===== src/rtl/oam_dma.sv =====
`default_nettype none
// ============================================================================
// Module   : oam_dma
// Purpose  : Sprite-attribute DMA engine. A CPU write to $4014 (wr_page)
//            copies 256 bytes from {page,8'h00}..{page,8'hff} to the
//            OAMDATA port with one read and one write per byte. The start
//            is aligned to a free-running parity bit, so a transfer starts
//            after one or two idle cycles.
// Ports    : clk, reset            - clock, async active-high reset
//            wr_page, page         - start strobe and source page
//            bus_req/sel/rdy       - arbiter request, grant, slave ready
//            bus_addr/we/dout/oe   - master address, write enable, write
//                                    data and data-drive enable
//            bus_din               - read data
//            busy, done            - transfer in progress, end pulse
// Revision : 1.0 - initial release
// ============================================================================
module oam_dma #(
    parameter logic [15:0] OAMDATA = 16'h2004
) (
    input  logic        clk,
    input  logic        reset,
    input  logic        wr_page,
    input  logic [7:0]  page,
    output logic        bus_req,
    input  logic        bus_sel,
    input  logic        bus_rdy,
    output logic [15:0] bus_addr,
    output logic        bus_we,
    output logic [7:0]  bus_dout,
    output logic        bus_oe,
    input  logic [7:0]  bus_din,
    output logic        busy,
    output logic        done
);

    localparam logic [2:0] S_IDLE  = 3'd0;
    localparam logic [2:0] S_ALIGN = 3'd1;
    localparam logic [2:0] S_READ  = 3'd2;
    localparam logic [2:0] S_WRITE = 3'd3;
    localparam logic [2:0] S_FIN   = 3'd4;

    logic [2:0] r_state;
    logic       r_parity;
    logic       r_align_extra;   // one extra ALIGN cycle still owed
    logic [7:0] r_page;
    logic [7:0] r_index;
    logic [7:0] r_data;
    logic       r_busy;
    logic       r_done;

    logic       w_xfer_ok;
    logic       w_in_read;
    logic       w_in_write;

    // A bus cycle completes only on an edge where both grant and ready hold;
    // otherwise READ/WRITE simply repeat with unchanged index and data.
    assign w_xfer_ok  = bus_sel & bus_rdy;
    assign w_in_read  = (r_state == S_READ);
    assign w_in_write = (r_state == S_WRITE);

    always_ff @(posedge clk or posedge reset) begin
        if (reset) begin
            r_state       <= S_IDLE;
            r_parity      <= 1'b0;
            r_align_extra <= 1'b0;
            r_page        <= 8'h00;
            r_index       <= 8'h00;
            r_data        <= 8'h00;
            r_busy        <= 1'b0;
            r_done        <= 1'b0;
        end else begin
            r_parity <= ~r_parity;
            r_done   <= 1'b0;
            case (r_state)
                S_IDLE: begin
                    if (wr_page) begin
                        r_page        <= page;
                        r_index       <= 8'h00;
                        // Odd parity at the strobe costs one more align cycle.
                        r_align_extra <= r_parity;
                        r_busy        <= 1'b1;
                        r_state       <= S_ALIGN;
                    end
                end
                S_ALIGN: begin
                    if (r_align_extra) begin
                        r_align_extra <= 1'b0;
                    end else begin
                        r_state <= S_READ;
                    end
                end
                S_READ: begin
                    if (w_xfer_ok) begin
                        r_data  <= bus_din;
                        r_state <= S_WRITE;
                    end
                end
                S_WRITE: begin
                    if (w_xfer_ok) begin
                        // The index wraps to zero exactly as FIN is entered,
                        // so the wrap can never restart the copy.
                        r_index <= r_index + 8'd1;
                        r_state <= (r_index == 8'hff) ? S_FIN : S_READ;
                    end
                end
                S_FIN: begin
                    r_done  <= 1'b1;
                    r_busy  <= 1'b0;
                    r_state <= S_IDLE;
                end
                default: begin
                    r_state <= S_IDLE;
                end
            endcase
        end
    end

    // Bus outputs decode the registered state; everything driven toward the
    // shared bus is forced low whenever this master is not granted.
    assign bus_req  = w_in_read | w_in_write;
    assign bus_addr = !bus_sel   ? 16'h0000 :
                      w_in_read  ? {r_page, r_index} :
                      w_in_write ? OAMDATA : 16'h0000;
    assign bus_we   = bus_sel & w_in_write;
    assign bus_oe   = bus_we;
    assign bus_dout = bus_we ? r_data : 8'h00;
    assign busy     = r_busy;
    assign done     = r_done;

endmodule
`default_nettype wire

===== config.mk =====
export PLATFORM = ihp-sg13g2
export DESIGN_NAME = oam_dma
export DESIGN_NICKNAME = d
export VERILOG_FILES = /design/src/rtl/oam_dma.sv
export SDC_FILE = /design/constraint.sdc
export NUM_CORES = 1
export LEC_CHECK = 0
export BUFFER_PORTS_ARGS = -buffer_cell sg13g2_buf_2
export CAP_MARGIN = 25
export CORE_MARGIN = 20
export CORE_UTILIZATION = 56
export DETAILED_ROUTE_END_ITERATION = 10
export PLACE_DENSITY = 0.83
export SYNTH_ARGS = -nofsm -noshare
export SYNTH_HDL_FRONTEND = slang
export SYNTH_SLANG_ARGS = --single-unit

===== constraint.sdc =====
create_clock -name clk -period 2.35 [get_ports clk]
set_clock_uncertainty 0.15 [all_clocks]
set_input_delay 0.47 -clock clk [delete_from_list [all_inputs] [get_ports clk]]
set_output_delay 0.47 -clock clk [all_outputs]
set_load 0.05 [all_outputs]

==> results.md <==
Cells and area:
- Across the whole layout, storage elements account for 1520 sq um.
- The fraction of layout cells with a size suffix above 1 is 28.8%.
- With fillers left out, the area of the finished cells amounts to between 3000 and 4000 sq um.
- Once layout is complete, the cells apart from fillers number 219.
- The multi-input combinational cells in the finished layout cover a total of 1190 sq um.
- The signed area change from the synthesized netlist to the final layout is 19.0%.
- Once layout is complete, the utilization of the core stands at between 70% and 80%.
- The antenna diode count is 0.
- The net count of the finished layout is approximately 240.
- The fill cell instance count of the final layout is between 200 and 250.

Placed design:
- The estimated wirelength of the detail-placed design is 4650 um.
- Routability-driven placement finished with a final weighted congestion of 0.524.
- The number of buffers inserted by port buffering is 49.
- The post-placement cell count is 209.
- Once placement finished, the instance area stood at 3300 sq um.

Setup path:
- In this design, the stage delay of the slowest critical-path cell is 230 ps.
- On the critical path the largest part of the delay comes from simple AND/OR/NAND/NOR gates.
- STA classifies the critical path startpoint as an input pin.
- STA classifies the critical path endpoint as an output pin.
- Together, buffers and inverters on the worst path number 3.
- The worst path required time is 1730 ps.
- In this run the worst path has a maximum fanout of 8.
- The standard cell with the maximum stage delay on the critical path is nor2_1.
- The category of the most critical setup path is input pin to output pin.
- The cell with the most instances on the worst path is buf_2.
- The critical path goes through buf_2 > nand2_1 > nor2_1 > buf_1 > and2_1 > buf_2.
- The critical path data arrival time is 1400 ps.

Flow run:
- The reported max-cap violation count is 0.

Route:
- The count of antenna-violating nets left after detailed routing is 0.
- The number of vias in the routed layout is 1298.
- The detailed-routing wirelength on Metal2 is 3170 um.
- The routed length per placed instance is 26.6 um.
- The Metal3 wire length is 2530 um.
- The Metal4 wire length is 140 um.
- The post-detailed-route via-to-cell ratio is 5.93.
- The detailed-router iteration count before antenna repair is 4.
- After the first detailed-routing iteration, the DRC count stood at about 90.
- The total wire length after detailed routing is slightly below 6000 um.
- After detailed routing, the number of remaining DRC violations is 0.

Timing:
- The total negative setup slack is 0 ps.
- The final hold violation count is 0.
- The final critical path takes up 86.1% of the cycle.
- The measured slew at the worst slew-check pin is 366 ps.
- For this run, the top clock speed supported by timing is about 490 MHz.
- The worst path needs 2020 ps of the cycle, external delays included.
- The max-slew violation count is 0.
- Setup violations remaining at the end of the flow were counted as 0.
- The max-slew headroom at the worst pin is 85.4%.
- The max-fanout violation count came to 0.
- Setup repair after global routing left no endpoint under its margin.

Logic synthesis:
- Synthesis produced a netlist whose cell count is 156.
- The total of flip-flops plus latches after synthesis is 31.
- In the synthesized netlist, mux cells make up 11.3% of the area.
- The most frequent cell after synthesis is dfrbpq_1.
- The commonest cells after synthesis are dfrbpq_1, and2_1, mux2_1.
- Synthesis produced a netlist with a net count of 177.
- The biggest area contributor in the post-synthesis netlist is dfrbpq_1.
- Summing the areas of all compound-gate instances in the mapped netlist gives between 7 and 8% of the synthesized area.
- After synthesis, the largest family of logic cells by area is simple AND/OR/NAND/NOR gates.
- The top cell type by area accounts for between 50% and 60% of the synthesized area.
- The area of the mapped netlist is approximately 2900 sq um.
- For this run, the number of Yosys warnings is 1.
- For this run, the register share of the synthesized area comes to 52.6%.
- The post-synthesis area per instance is 18.5 sq um.
- Counting distinct cell types in the post-synthesis netlist gives 27.
- The xor/xnor cell area share of the yosys netlist is 0%.
- Of the total synthesized cell area, the portion taken by AND, OR, NAND and NOR gates is a little under a quarter.
- In the synthesized netlist the dominant register cell turns out to be dfrbpq_1.
- Sorting the synthesized cells by area gives the leading types as dfrbpq_1, mux2_1, and2_1.

Power and ir drop:
- The power density over the cells is 609 nW/um^2.
- VDD sags by at most 2980 uV.
- Summed over all cells, the static leakage comes to 114 nW.
- The total design power is approximately 2.1 mW.

Global route:
- The first global-routing pass estimated 8990 um of wire.
- Global routing consumed, on the Metal4 layer, less than 1% of the routing resources.
- The number of antenna violations at the first check in global routing is 0.
- The total congestion overflow after global routing is 0.
- The maximum number of pins on one net before global-route repair is 9.
- The busiest layer in global routing is Metal2.
- The number of global-route vias before repair came to approximately 1400.
- The Metal2 capacity usage during global routing is 18.0%.
- In the global route stage, Metal3 resource usage came out at 10.3%.
- Global routing consumed, over all layers together, 6.90% of the routing resources.

Die:
- In this run the vertical extent of the chip is 112 um.
- The tap cell count is 0.
- The die covers 12500 sq um.
- The row count is 18.
- During I/O placement, the number of pins put on the boundary was 50.
- The starting utilization of the core area is 59.4%.
- The die width is about 110 um.
- The placeable core area is 4870 sq um.

Clocking:
- In this run the deepest clock path goes through 2 buffers.
- The root buffer cell chosen for the clock tree is buf_4.
- The number of setup buffers added after CTS is 0.
- The clock transition at the register clock pins on the worst setup and hold paths after CTS is 40 ps.
- The number of cells upsized or downsized after cts is 0.
- The number of clock buffers added by TritonCTS is 9.
- After clock tree synthesis, the flow added hold-fix buffers numbering 0.
- TritonCTS built the clock tree.
- The number of sinks handled by clock tree synthesis is 31.
- The H-tree was split into 3 levels.
- The clock latency on the worst-skew pair is 220 ps.

Min path:
- In this run the worst hold path is classified as flop to flop.

Run status:
- The run finished with clean final reports.
## per-stage QoR
step | hold WS (ps) | setup slack, ps
2_1_floorplan | 74.3 | 607
3_3_place_gp | 84.4 | 377
3_5_place_dp | 87.8 | 336
4_1_cts | 100 | 331
5_1_grt | 113 | 188
6_report | 96.0 | 327
## final timing paths
check / from / to / slack [ps] / cells past startpoint
setup / recovery: bus_sel / bus_dout[4] / 330 / 6
hold / removal: r_parity$_DFF_PP0_ / r_parity$_DFF_PP0_ / 100 / 1
setup reg to reg: r_state[1]$_DFFE_PP0P_ / r_index[4]$_DFFE_PP0P_ / 930 / 5
hold reg to reg: r_parity$_DFF_PP0_ / r_parity$_DFF_PP0_ / 100 / 1
max in group asynchronous: reset / r_index[3]$_DFFE_PP0P_ / 1220 / 4
min in group asynchronous: reset / r_data[6]$_DFFE_PP0P_ / 420 / 2
## area by class of cell
class	instances	area share (%)
clock buffer	9	3.80
clock inverter	1	0.158
inverter	11	1.95
multi-input combinational	107	34.7
sequential	31	44.2
timing repair buffer	60	15.3
## worst register-to-register path: cells and delay by family, from the launching register on
kind                   cells  stage delay, ps
AND/OR/NAND/NOR            2             310
AO/OA/AOI/OAI              2             450
flip-flops                 1             230
buffers and inverters      1             150
## where the power goes
group	internal, mW	switching, mW
sequential	0.996	0.0934
clock	0.141	0.124
combinational	0.277	0.461
total	1.41	0.678
## kinds of logic (layout without fill, tap and decap cells)
| group | count (synthesis) | after routing |
|---|---|---|
| compound gates | 19 | 19 |
| buf+inv | 18 | 81 |
| flops | 31 | 31 |
| mux | 18 | 18 |
| simple gates | 70 | 70 |
## registers in the layout, summed over array words and instances, names as in the netlist
signal	flops
done	1
r_parity	1
busy	1
r_page	8
r_index	8
r_align_extra	1
r_state	3
r_data	8
## layout by cell type, fill, tap and decap left out, types with 3 or more instances in the layout
cell and n:
buf_2 49, dfrbpq_1 31, and2_1 22, mux2_1 18, buf_1 11, inv_1 10, nor2_1 9, nor3_1 9
buf_4 9, o21ai_1 8, nand3_1 7, nand3b_1 6, nand2b_1 4, a221oi_1 4, nand4_1 4, nand2_1 3
a21o_1 3
## metal layers
layer,vias to the layer above,part of all wire [%]
Metal1,691,-
Metal2,588,54
Metal3,19,43
Metal4,0,2.4
Metal5,-,0
Power figures use the tool's default switching activity.
